### src/rtl/key_scan.sv
// Front-panel key scanner: synchronises active-low key lines, debounces them on a
// slow sample tick and emits one-cycle event strobes with optional auto-repeat.
module key_scan #(
  parameter int U_DLY         = 1,
  parameter int KEY_NUM       = 5,
  parameter int SAMPLE_DIV    = 50000,
  parameter int DEBOUNCE_N    = 20,
  parameter int REPEAT_DLY    = 500,
  parameter int REPEAT_PERIOD = 100
) (
  input  logic               clk_sys,
  input  logic               rst,
  input  logic [KEY_NUM-1:0] key_in,
  output logic [KEY_NUM-1:0] key_state,
  output logic [15:0]        key_data,
  output logic               key_data_valid
);

  localparam int DIV_W  = (SAMPLE_DIV > 2) ? $clog2(SAMPLE_DIV) : 1;
  localparam int DCNT_W = (DEBOUNCE_N > 2) ? $clog2(DEBOUNCE_N) : 1;
  localparam int RMAX   = (REPEAT_DLY > REPEAT_PERIOD) ? REPEAT_DLY : REPEAT_PERIOD;
  localparam int RCNT_W = $clog2(RMAX + 1);

  localparam logic [DIV_W-1:0]   DIV_LAST = DIV_W'(SAMPLE_DIV - 1);
  localparam logic [DIV_W-1:0]   DIV_ONE  = DIV_W'(1);
  localparam logic [DCNT_W-1:0]  DCNT_MAX = DCNT_W'(DEBOUNCE_N - 1);
  localparam logic [DCNT_W-1:0]  DCNT_ACC = DCNT_W'(DEBOUNCE_N - 2);
  localparam logic [DCNT_W-1:0]  DCNT_ONE = DCNT_W'(1);
  localparam logic [RCNT_W-1:0]  RCNT_DLY = RCNT_W'(REPEAT_DLY);
  localparam logic [RCNT_W-1:0]  RCNT_PER = RCNT_W'(REPEAT_PERIOD);
  localparam logic [RCNT_W-1:0]  RCNT_ONE = RCNT_W'(1);
  localparam logic [KEY_NUM-1:0] ALL_UP   = {KEY_NUM{1'b1}};

  typedef enum logic [1:0] {
    S_IDLE = 2'd0,
    S_HOLD = 2'd1,
    S_REPT = 2'd2
  } state_t;

  logic [KEY_NUM-1:0] sync_1;
  logic [KEY_NUM-1:0] sync_key;
  logic [KEY_NUM-1:0] cand;
  logic [DCNT_W-1:0]  dcnt;
  logic [DIV_W-1:0]   div;
  logic [RCNT_W-1:0]  rcnt;
  state_t             state;

  logic               tick;
  logic               chg;
  logic               rel;
  logic [15:0]        new_word;
  logic [15:0]        held_word;
  logic               unused_dly;

  // Register timing is modelled by the clock edge alone; U_DLY is kept for interface compatibility.
  assign unused_dly = (U_DLY != 0);

  // A new level is accepted on the DEBOUNCE_N-th consecutive tick that samples it.
  always_comb begin
    tick      = (div == DIV_LAST);
    chg       = tick && (sync_key == cand) && (dcnt >= DCNT_ACC) && (cand != key_state);
    rel       = (cand == ALL_UP);
    new_word  = 16'hffff;
    held_word = 16'hffff;
    new_word[KEY_NUM-1:0]  = cand;
    held_word[KEY_NUM-1:0] = key_state;
  end

  always_ff @(posedge clk_sys) begin
    if (rst) begin
      sync_1    <= ALL_UP;
      sync_key  <= ALL_UP;
      cand      <= ALL_UP;
      dcnt      <= '0;
      div       <= '0;
      key_state <= ALL_UP;
    end else begin
      sync_1   <= key_in;
      sync_key <= sync_1;
      div      <= tick ? '0 : (div + DIV_ONE);
      if (tick) begin
        if (sync_key != cand) begin
          cand <= sync_key;
          dcnt <= '0;
        end else if (dcnt < DCNT_MAX) begin
          dcnt <= dcnt + DCNT_ONE;
        end
      end
      if (chg) begin
        key_state <= cand;
      end
    end
  end

  // Event FSM: a level change always wins over a repeat expiry on the same tick.
  always_ff @(posedge clk_sys) begin
    if (rst) begin
      state          <= S_IDLE;
      rcnt           <= '0;
      key_data       <= 16'hffff;
      key_data_valid <= 1'b0;
    end else begin
      key_data_valid <= 1'b0;
      case (state)
        S_IDLE: begin
          if (chg && !rel) begin
            key_data_valid <= 1'b1;
            key_data       <= new_word;
            rcnt           <= RCNT_DLY;
            state          <= S_HOLD;
          end
        end
        S_HOLD, S_REPT: begin
          if (chg) begin
            if (rel) begin
              state <= S_IDLE;
            end else begin
              key_data_valid <= 1'b1;
              key_data       <= new_word;
              rcnt           <= RCNT_DLY;
              state          <= S_HOLD;
            end
          end else if (tick && (REPEAT_DLY != 0)) begin
            if (rcnt <= RCNT_ONE) begin
              key_data_valid <= 1'b1;
              key_data       <= held_word;
              rcnt           <= RCNT_PER;
              state          <= S_REPT;
            end else begin
              rcnt <= rcnt - RCNT_ONE;
            end
          end
        end
        default: begin
          state <= S_IDLE;
        end
      endcase
    end
  end

endmodule
### config.mk
export PLATFORM = asap7
export DESIGN_NAME = key_scan
export DESIGN_NICKNAME = d
export VERILOG_FILES = /design/src/rtl/key_scan.sv
export SDC_FILE = /design/constraint.sdc
export NUM_CORES = 1
export LEC_CHECK = 0
export BUFFER_PORTS_ARGS = -buffer_cell BUFx2_ASAP7_75t_R
export CORE_ASPECT_RATIO = 0.5
export CORE_MARGIN = 0.5
export CORE_UTILIZATION = 67
export CORNER = TC
export CTS_BUF_LIST = BUFx8_ASAP7_75t_R
export CTS_CLUSTER_SIZE = 10
export DETAILED_ROUTE_END_ITERATION = 8
export GPL_TIMING_DRIVEN = 0
export PLACE_DENSITY = 0.85
export SETUP_SLACK_MARGIN = 5.0
export SKIP_CTS_REPAIR_TIMING = 1
export SLEW_MARGIN = 20
export SYNTH_ARGS = -nofsm -noshare
export SYNTH_HDL_FRONTEND = slang
export SYNTH_SLANG_ARGS = --single-unit
### constraint.sdc
# times in ps, capacitances in fF
create_clock -name clk_sys -period 560 [get_ports clk_sys]
set_clock_uncertainty 15 [all_clocks]
set_input_delay 56 -clock clk_sys [delete_from_list [all_inputs] [get_ports clk_sys]]
set_output_delay 56 -clock clk_sys [all_outputs]
set_load 1 [all_outputs]
# Word-level counts from Yosys, hierarchy flattened

Index checks and enable logic that the tools add are counted.

Add/subtract/negate cells: 3
Multipliers: 0
Div/mod/pow operators: 0
$lt $le $gt $ge: 3
Equal/unequal tests: 11
Shift-type cells: 0
Multiplexer cells: 26
Bitwise gates (word level): 0
Reductions and logical operators: 15

Operators with widths:

| kind                  | count |
|---|---|
| $mux 16               | 5 |
| $mux 9                | 5 |
| $pmux 16 s2           | 1 |
| $pmux 9 s2            | 1 |
| $add 16x1->16 const B | 1 |
| $eq 16x16->1 const B  | 1 |
| $mux 5                | 2 |
| $ne 5x5->1            | 2 |
| $le 9x1->1 const B    | 1 |
| $ne 3x3->1 const B    | 3 |
| $sub 9x1->9 const B   | 1 |
| $mux 2                | 4 |
| $mux 1                | 6 |
| $add 5x1->5 const B   | 1 |
| $eq 5x5->1            | 1 |
| $eq 5x5->1 const B    | 1 |
| $ge 5x5->1 const B    | 1 |
| $lt 5x5->1 const B    | 1 |
| $reduce_and 5->1      | 1 |
| $logic_and 1x1->1     | 4 |
| $pmux 2 s2            | 1 |
| $reduce_and 2->1      | 2 |
| $reduce_and 4->1      | 1 |
| $reduce_bool 2->1     | 2 |
| other kinds (8)       | 9 |

Flip-flop bits (word level): 69
Latch bits: 0
Bits in writable memories: 0
Memory bits (read-only): 0
Input port bits: 7
Output and inout bits: 22
Logic and storage cells: 68
Memories kept: 0

# Longest topological paths before layout

Gate-level depths: netlist (run 1).

Depth in word-level cells: 7
Depth in mapped cells: 10
Mapped depth without buffers: 6

# Least setup slack after synthesis (run 1)

OpenSTA, ideal clock, no wires.

Kind: flip-flop to flip-flop
From: reg div[0]
To: reg rcnt[6]
Library setup time: 20.0 ps
Arrival time: 347.6 ps
Required time: 525.0 ps
Path slack: 177.4 ps
Stages on the path, launching flop included: 8
Buffers on the path: 1
Period minus slack after synthesis: 382.6 ps
Cells stage by stage: DFFHQNx1 > OR4x1 > OR5x2 > NOR3x1 > AND4x2 > BUFx6f > OA31x2 > OA31x2

Word-level cells in the longest chain between the ends: 7
Elaborated cells between the ends (all ways): 11
Classes of those cells: 4 x eq/ne; 2 x mux; 5 x reduce/logical

RTL lines:

| what                           | RTL line | source |
|---|---|---|
| from (decl)                    | 44       | `logic [DIV_W-1:0] div;` |
| from (signal assigned)         | 80       | `div <= tick ? '0 : (div + DIV_ONE);` |
| $eq 16x16->1 (*)               | 60       | `tick = (div == DIV_LAST);` |
| $logic_and 1x1->1 (3 in a row) | 61       | `chg = tick && (sync_key == cand) && (dcnt >= DCNT_ACC) && (cand != key_state);` |
| $logic_and 1x1->1              | 106      | `if (chg && !rel) begin` |
| $ne 2x2->1 (no line)           | n/a      |  |
| $reduce_and 4->1 (no line)     | n/a      |  |
| to (signal assigned)           | 130      | `rcnt <= rcnt - RCNT_ONE;` |
| to (decl)                      | 45       | `logic [RCNT_W-1:0] rcnt;` |

Every way passes the cells marked *; elsewhere a longest branch is shown, timed or not.
A chain may end at the register's enable or synchronous reset.

# Final worst setup path (run 1)

Same ends and word-level chain as after synthesis.

==> results.py, run 1 <==
metrics = {
    "run_status": {
        "status": "finished clean",
    },
    "die": {
        "pin_count": 29,
        "initial_core_util_pct": 70.89,
        "num_rows": 21,
        "dieHeight_um": 6.969,
        "die_w_um": 12.94,
        "die_area_sq_um": 90.16,
        "core_sq_um": 67.36,
    },
    "yosys": {
        "async_flop_share_pct": 0,
        "synth_area_leaders": "DFFHQNx1 (35%), OA31x2 (7.3%), NAND2x1 (6.8%)",
        "synth_adder_area_share_pct": 0.2748,
        "ys.flop_type": "DFFHQNx1",
        "yosysTopAreaCellShare_pct": 35.42,
        "netlist_area_sq_um": 47.75,
        "yosys.cell_count.top_type": "DFFHQNx1",
        "synth_comb_area_leader": "simple AND/OR/NAND/NOR gates",
        "avgSynthCellArea_sq_um": 0.1323,
        "yosysSeqAreaShare_pct": 35.42,
        "synth_compound_area_share_pct": 20.21,
        "yosys_warnings": 1,
        "ys_ff_latch": 58,
        "yosys-top-cells-count": "DFFHQNx1 (58), NAND2x1 (37), INVx1 (32)",
        "synth-simple-area-share_pct": 29.10,
        "synthXorXnorAreaFrac_pct": 5.710,
        "ys_types": 37,
        "synth_top_area_cell": "DFFHQNx1",
        "netlist_instances": 361,
    },
    "route": {
        "vias": 3224,
        "wirelength_um": 795,
        "routedWlPerCell_um": 1.787,
        "firstDrtPassIters": 4,
        "viasPerCell": 7.245,
        "drtIter0Drc": 59,
        "drcViolationCount": 0,
        "ant_nets": 0,
    },
    "timing": {
        "period_share_pct": 73.51,
        "fin_ws_ps": 148.4,
        "rsz0062_at_grt": "no",
        "tns_ps": 0,
        "slew_headroom_pct": 79.00,
        "worst_slew_pin_slew_ps": 67.19,
        "maxSlewViolCount": 0,
        "final-hold-violation-count": 0,
        "fmax_mhz": 2429,
        "fin_crit_ps": 411.6,
        "setup_viol_count_final": 0,
        "holdWs_ps": 11.06,
    },
    "global_route": {
        "grt_pass1_vias": 2908,
        "grt_max_degree": 11,
        "grt_pass1_wl_mm": 1.297,
        "grt-ovfl-total": 0,
        "grt_use_total_pct": 11.37,
    },
    "placement": {
        "place_ws_ps": 148.3,
        "port_buffers": 16,
        "post-dp-hpwl_um": 593.7,
        "gp_congestion": 0.5565,
        "placed_cell_area_sq_um": 50.58,
        "placed_cells": 429,
    },
    "setup_path": {
        "critPathMaxFanout": 10,
        "crit_arrival_ps": 437,
        "required_ps": 586,
        "end_kind": "flop",
        "startpoint_type": "flop",
        "worstSetupPathType": "reg2reg",
    },
    "clocking": {
        "cts.clk_slew.worst_paths_ps": 14,
        "cts.sinks": 58,
        "root_buffer": "BUFx8",
        "insertion_delay_ps": 52,
        "h-tree-depth": 3,
        "cts_buffers": 9,
        "cts_tree": "built",
        "clockBufferDepth": 2,
    },
    "power_and_ir_drop": {
        "vdd_drop_max_uv": 1930,
        "power.leakage_uw": 0.05325,
        "power.density_mw_per_mm2": 4820,
    },
    "cells_and_area": {
        "final_cells": 445,
        "num_antenna_cells": 0,
        "layout-drive-gt1-share_pct": 38.46,
        "post-route-cell-area_sq_um": 52.85,
        "final_nets": 405,
        "area_delta_synth_final_pct": 10.69,
    },
    "job": {
        "drv_cap": 0,
    },
    "hold_path": {
        "worstHoldPathType": "in2reg",
    },
}
-- layout by cell type (no fill, tap or decap), types with 3 or more instances in the layout --
cell type / instances
TIEHIx1: 11
AO21x1: 14
OR3x1: 14
AOI21x1: 6
OA211x2: 10
DFFHQNx1: 58
OR2x2: 12
NAND2x1: 37
AND2x2: 18
OR4x1: 8
AND3x1: 25
XNOR2x2: 6
AO31x2: 3
AND4x1: 11
BUFx6f: 5
OA31x2: 16
NOR2x1: 10
OAI21x1: 3
BUFx8: 11
OR5x1: 6
INVx1: 33
OA21x2: 8
BUFx2: 43
XOR2x2: 11
AO32x1: 3
-- critical path, cell delays in order (launching register included) --
cell and delay, ps:
DFFHQNx1 71, OR4x1 53, OR5x2 71, NOR3x1 40
AND4x2 62, BUFx6f 30, OA31x2 30, OA31x2 25
-- where the power goes --
| group | internal [uW] | switching [uW] | total, uW | leakage (uW) |
|---|---|---|---|---|
| Sequential | 125 | 1.43 | 126 | 0.0126 |
| Combinational | 5.03 | 5.18 | 10.2 | 0.0376 |
| Clock | 69.4 | 49.1 | 119 | 0.00298 |
| Total | 199 | 55.7 | 255 | 0.0532 |
-- layer usage --
layer / part of all wire (%) / global-route usage [%] / up-vias / wire (um)
M2: 41 / 27.22 / 1714 / 322
M7: 0 / 0 / - / 0
M1: - / - / 1300 / -
M4: 9.2 / 3.692 / 28 / 73
M6: 0 / 0 / 0 / 0
M3: 48 / 21.82 / 180 / 384
M5: 1.8 / 3.169 / 2 / 14
-- per-stage QoR --
step / total power [uW] / utilization (%)
final: 254.7 / 78.46
after detailed placement: 139.6 / 75.09
after global routing: 259.1 / 78.46
after CTS: 254.9 / 78.46
after global placement: 139.4 / 75.09
after floorplan: 138.1 / -
-- flip-flops by register name, indices dropped and copies added, names as in the netlist --
register	count
div	16
rcnt	9
cand	5
dcnt	5
key_data	5
key_state	5
sync_1	5
sync_key	5
state	2
key_data_valid	1
-- cell type report --
| cell class | instances | area (sq um) |
|---|---|---|
| Tap cell | 42 | 1.225 |
| Sequential cell | 58 | 16.91 |
| Inverter | 32 | 1.400 |
| Multi-Input combinational cell | 235 | 26.40 |
| Fill cell | 306 | 14.51 |
| Timing Repair Buffer | 16 | 1.166 |
| Buffer | 35 | 2.989 |
| Clock inverter | 5 | 0.3499 |
| Clock buffer | 11 | 1.925 |
| Tie cell | 11 | 0.4811 |
-- logic make-up (layout without fill, tap and decap cells) --
group | Yosys count | count (layout)
and+or+nand+nor | 149 | 149
AOI/OAI and AO/OA | 68 | 68
buffers and inverters | 67 | 99
DFF | 58 | 58
xor gates and xnor gates | 17 | 17
adders and majority gates | 1 | 1
other | 1 | 11
-- path summary, 6_finish.rpt --
path / cells after the start / end / startpoint / slack [ps]
worst max register to register: 7 / rcnt[6] / div[0] / 148
worst min-delay path: 2 / sync_1[0] / key_in[0] / 11
worst max-delay path: 7 / rcnt[6] / div[0] / 148
worst min register to register: 1 / sync_key[2] / sync_1[2] / 30
No activity file was read; power rests on OpenSTA's default activity.
==> inputs of run 2 (changes only) <==
- CORE_UTILIZATION: 67 -> 56
- PLACE_DENSITY: 0.85 -> 0.76
- clock period: 560 -> 360 ps (I/O delays scaled with it)
==> run 2 against run 1 <==
  * The flow now finishes with violations (setup timing)
  * Non-clock buffer count grew 35
  * Global-route usage shrank 1.6 points
  * Total power grew 54%
  * First-iteration DRC count grew 17%
  * Sequential cell count is the same
  * Wire length grew 5.0%
  * Clock power grew 47%
  * Critical path type unchanged
  * Critical endpoint is now rcnt[5]
==> results.py, run 2 (same netlist as run 1, synthesis figures left out) <==
metrics = {
    "timing": {
        "worst_slew_pin_slew_ps": 65.71,
        "period_share_pct": 104.9,
        "final-hold-violation-count": 0,
        "slew_headroom_pct": 79.47,
        "maxSlewViolCount": 0,
        "tns_ps": -158.0,
        "rsz0062_at_grt": "yes",
        "setup_viol_count_final": 17,
        "fin_crit_ps": 377.6,
        "fmax_mhz": 2648,
        "fin_ws_ps": -17.60,
    },
    "cells_and_area": {
        "multi_input_area_sq_um": 26.74,
        "reg_top3": "div x16, rcnt x9",
        "largest-register": "div",
        "utilization_pct": 67.41,
        "largest_reg_flops": 16,
        "layout_commonest_cell": "DFFHQNx1",
        "layout-drive-gt1-share_pct": 44.75,
        "layout_common_cells": "DFFHQNx1 (58), BUFx2 (41), NAND2x1 (37), INVx1 (32), BUFx3 (31)",
        "area_delta_synth_final_pct": 19.05,
        "post-route-cell-area_sq_um": 56.85,
        "nFillCells": 406,
        "final_nets": 440,
        "regArea_sq_um": 16.91,
        "num_antenna_cells": 0,
    },
    "global_route": {
        "grt_use_total_pct": 9.735,
        "grt_max_degree": 12,
        "grt_pass1_vias": 2970,
        "grt_pass1_wl_mm": 1.311,
        "grt-ovfl-total": 0,
    },
    "clocking": {
        "cts.sinks": 58,
        "h-tree-depth": 3,
        "clockBufferDepth": 2,
        "cts_tree": "built",
        "insertion_delay_ps": 54,
        "cts.clk_slew.worst_paths_ps": 15,
        "cts_buffers": 9,
        "root_buffer": "BUFx8",
    },
    "route": {
        "ant_nets": 0,
        "viasPerCell": 6.928,
        "routedWlPerCell_um": 1.718,
        "vias": 3367,
        "drtIter0Drc": 69,
        "firstDrtPassIters": 4,
        "m2Wirelength_um": 357,
        "m4_length_um": 70,
        "drcViolationCount": 0,
        "wirelength_um": 835,
        "route.m3.wl_um": 399,
        "top_layer": "M5",
    },
    "job": {
        "drv_cap": 0,
    },
    "hold_path": {
        "holdPathStages": 2,
        "whs_endpoint": "sync_1[3]",
        "hp-start": "rst",
        "worstHoldPathType": "in2reg",
    },
    "placement": {
        "placed_cell_area_sq_um": 50.96,
        "place_ws_ps": -41.72,
        "post-dp-hpwl_um": 583.1,
        "port_buffers": 16,
        "gp_congestion": 0.5597,
    },
    "power_and_ir_drop": {
        "power.total_uw": 391.8,
        "power.density_mw_per_mm2": 6891,
        "power.leakage_uw": 0.06157,
        "vdd_drop_max_uv": 2690,
    },
    "setup_path": {
        "reg2reg_from": "div[0]",
        "critPathMaxFanout": 8,
        "worstSetupPathType": "reg2reg",
        "startpoint_type": "flop",
        "r2r_cells": 7,
        "r2r-end": "rcnt[5]",
        "required_ps": 393,
        "r2r_slack_ps": -18,
        "crit_arrival_ps": 410,
        "end_kind": "flop",
    },
    "die": {
        "core_sq_um": 84.33,
        "pin_count": 29,
        "initial_core_util_pct": 56.62,
        "die_w_um": 14.06,
        "dieHeight_um": 7.529,
        "num_rows": 24,
        "die_area_sq_um": 105.8,
    },
    "run_status": {
        "violations": "setup timing",
        "status": "complete, but fails checks",
    },
}
run 2: cell type report:
cell class                      count  area share [%]
Clock buffer                        9           2.770
Buffer                             33           5.745
Tap cell                           48           2.462
Tie cell                           11          0.8464
Multi-Input combinational cell    235           47.04
Clock inverter                      7          0.9490
Timing Repair Buffer               53           7.976
Sequential cell                    58           29.75
Inverter                           32           2.462
run 2: worst max path at each step:
stage	from	to	slack, ps	cells past startpoint
floorplan	div[0]	rcnt[5]	-18	7
global placement	div[0]	rcnt[6]	-40	7
detailed placement	div[0]	rcnt[6]	-42	7
CTS	div[0]	rcnt[5]	-38	7
global route	div[0]	rcnt[5]	-21	7
finish	div[0]	rcnt[5]	-18	7
run 2: worst max-delay path, cell delays in order, from the launching register on:
cell	delay [ps]
DFFHQNx1	64
OR4x1	50
OR5x2	64
OR3x2	45
OR4x1	40
BUFx6f	22
OA211x2	38
OA221x2	32
run 2: metal layers:
layer  GRT usage, %  up-vias
M7                0        -
M4            4.133       19
M1                -     1370
M3            17.39      185
M6                0        0
M2            24.17     1793
M5            1.858        0
run 2: per-stage QoR:
stage	hold slack (ps)	std cells
after global routing	5.144	486
after global placement	30.92	435
final	6.890	486
after floorplan	30.68	371
after detailed placement	31.27	435
after CTS	-10.10	451
run 2: where the power goes:
part / switching [uW] / leakage [uW] / internal, uW / total [uW]
Clock: 82.5 / 0.00274 / 92.4 / 175
Combinational: 9.94 / 0.0462 / 11.7 / 21.7
Sequential: 1.66 / 0.0126 / 193 / 195
Total: 94.1 / 0.0616 / 298 / 392
==> inputs of run 3 (changes only) <==
- CORE_ASPECT_RATIO: 0.5 -> not set
==> run 3 against run 2 <==
  * Utilization is essentially flat
  * Combinational power shrank 12%
  * Critical endpoint is now rcnt[2]
  * Clock-buffer cell count grew 1
  * Total power shrank 0.35%
  * Global-route usage is essentially flat
  * Sequential cell count is the same
  * The flow still finishes with violations (setup timing)
  * Cell area is the same
  * Worst hold slack gained 0.56 ps
  * Die area shrank 1.0%
==> results.py, run 3 (same netlist as run 1, synthesis figures left out) <==
metrics = {
    "die": {
        "pin_count": 29,
        "die_w_um": 10.23,
        "die_area_sq_um": 104.7,
        "num_rows": 34,
        "initial_core_util_pct": 56.66,
        "core_sq_um": 84.27,
        "dieHeight_um": 10.23,
    },
    "power_and_ir_drop": {
        "p_seq_share_pct": 50.1,
        "p_clk_share_pct": 45.0,
        "power.total_uw": 390.4,
        "vdd_drop_max_uv": 2591,
        "power.leakage_uw": 0.06072,
        "p_switching_uw": 87.68,
        "p_int_uw": 302.7,
        "p_sw_share_pct": 22.46,
        "power.density_mw_per_mm2": 6868,
        "combPwrFrac_pct": 4.9,
    },
    "hold_path": {
        "worstHoldPathType": "in2reg",
        "hp-start": "rst",
        "holdPathStages": 2,
        "whs_endpoint": "sync_1[3]",
    },
    "setup_path": {
        "required_ps": 393,
        "r2r_slack_ps": -24,
        "worstSetupPathType": "reg2reg",
        "r2r-end": "rcnt[2]",
        "reg2reg_from": "div[0]",
        "crit_arrival_ps": 418,
        "startpoint_type": "flop",
        "end_kind": "flop",
        "cp-startpoint": "div[0]",
        "critPathMaxFanout": 7,
        "r2r_cells": 7,
    },
    "job": {
        "drv_cap": 0,
    },
    "clocking": {
        "insertion_delay_ps": 53,
        "cts_tree": "built",
        "h-tree-depth": 3,
        "clockBufferDepth": 2,
        "cts.clk_slew.worst_paths_ps": 14,
        "cts_buffers": 9,
        "root_buffer": "BUFx8",
        "cts.sinks": 58,
    },
    "route": {
        "wirelength_um": 796,
        "ant_nets": 0,
        "drtIter0Drc": 95,
        "m4_length_um": 57,
        "vias": 3322,
        "m2Wirelength_um": 316,
        "routedWlPerCell_um": 1.595,
        "firstDrtPassIters": 4,
        "viasPerCell": 6.657,
        "drcViolationCount": 0,
        "route.m3.wl_um": 401,
    },
    "timing": {
        "maxSlewViolCount": 0,
        "holdWs_ps": 7.449,
        "setup_viol_count_final": 17,
        "worst_slew_pin_slew_ps": 65.13,
        "final-hold-violation-count": 0,
        "rsz0062_at_grt": "yes",
        "slew_headroom_pct": 79.65,
        "tns_ps": -265.2,
        "fin_ws_ps": -24.31,
        "fmax_mhz": 2602,
        "fin_crit_ps": 384.3,
        "period_share_pct": 106.8,
    },
    "cells_and_area": {
        "area_delta_synth_final_pct": 19.05,
        "num_antenna_cells": 0,
        "final_nets": 433,
        "layout_commonest_cell": "DFFHQNx1",
        "layout-drive-gt1-share_pct": 43.85,
        "largest-register": "div",
        "layout_common_cells": "DFFHQNx1 (57), BUFx2 (40), NAND2x1 (37), INVx1 (33)",
        "largest_reg_flops": 16,
        "reg_top3": "div x16, rcnt x9",
    },
    "placement": {
        "port_buffers": 16,
        "gp_congestion": 0.5470,
        "post-dp-hpwl_um": 551.6,
    },
    "run_status": {
        "violations": "setup timing",
        "status": "complete, but fails checks",
    },
    "global_route": {
        "grt_pass1_wl_mm": 1.281,
        "grt_pass1_vias": 3011,
        "grt-ovfl-total": 0,
        "grt_use_total_pct": 9.704,
        "grt_max_degree": 11,
    },
}
run 3: changes by cell type in the layout (fill, tap and decap cells not counted), sizes merged:
cell  change
BUF       -6
INV       -1
run 3: final cells by class:
type	instances	area [sq um]
inverters	32	1.400
multi-input cells	235	26.74
well taps	68	1.983
tie cells	11	0.4811
clock inverters	6	0.3937
fillers	443	27.43
plain buffers	32	3.018
flip-flops and latches	58	16.93
clock buffers	10	1.750
repair buffers	47	4.155
run 3: how the worst max path moves through the flow:
stage | end | slack, ps | depth (start not counted)
2_1_floorplan | rcnt[5] | -18 | 7
3_3_place_gp | rcnt[6] | -37 | 7
3_5_place_dp | rcnt[6] | -42 | 7
4_1_cts | rcnt[6] | -38 | 7
5_1_grt | rcnt[5] | -29 | 7
6_report | rcnt[2] | -24 | 7
run 3: metal layers:
layer,track usage (%),share of wire [%],vias up
M7,0,0,-
M6,0,0,0
M5,3.454,2.6,0
M4,2.368,7.2,28
M3,19.62,50,160
M2,21.72,40,1779
M1,-,-,1355
run 3: metrics by stage:
| stage | instances | util (%) | setup slack, ps | area, sq um |
|---|---|---|---|---|
| 6_report | 499 | 67.46 | -24.31 | 56.85 |
| 5_1_grt | 499 | 67.46 | -28.73 | 56.85 |
| 4_1_cts | 471 | 63.70 | -38.08 | 53.68 |
| 3_5_place_dp | 455 | 61.16 | -41.64 | 51.54 |
| 3_3_place_gp | 455 | 61.16 | -37.35 | 51.54 |
| 2_1_floorplan | 371 | - | -18.05 | 48.39 |
run 3: power by group through the flow:
stage / combinational [uW] / clock, uW / sequential (uW)
final: 19.2 / 176 / 196
after global routing: 20.2 / 185 / 195
after floorplan: 13.7 / 0 / 201
after detailed placement: 15.9 / 0 / 202
after global placement: 15.7 / 0 / 201
after CTS: 15.9 / 177 / 196
run 3: critical path, cell delays in order (launching register included):
cell and delay (ps):
DFFHQNx2 68, OR4x1 46, OR5x2 69, OR3x2 48
OR4x1 44, BUFx6f 22, OA211x2 35, OA211x2 31
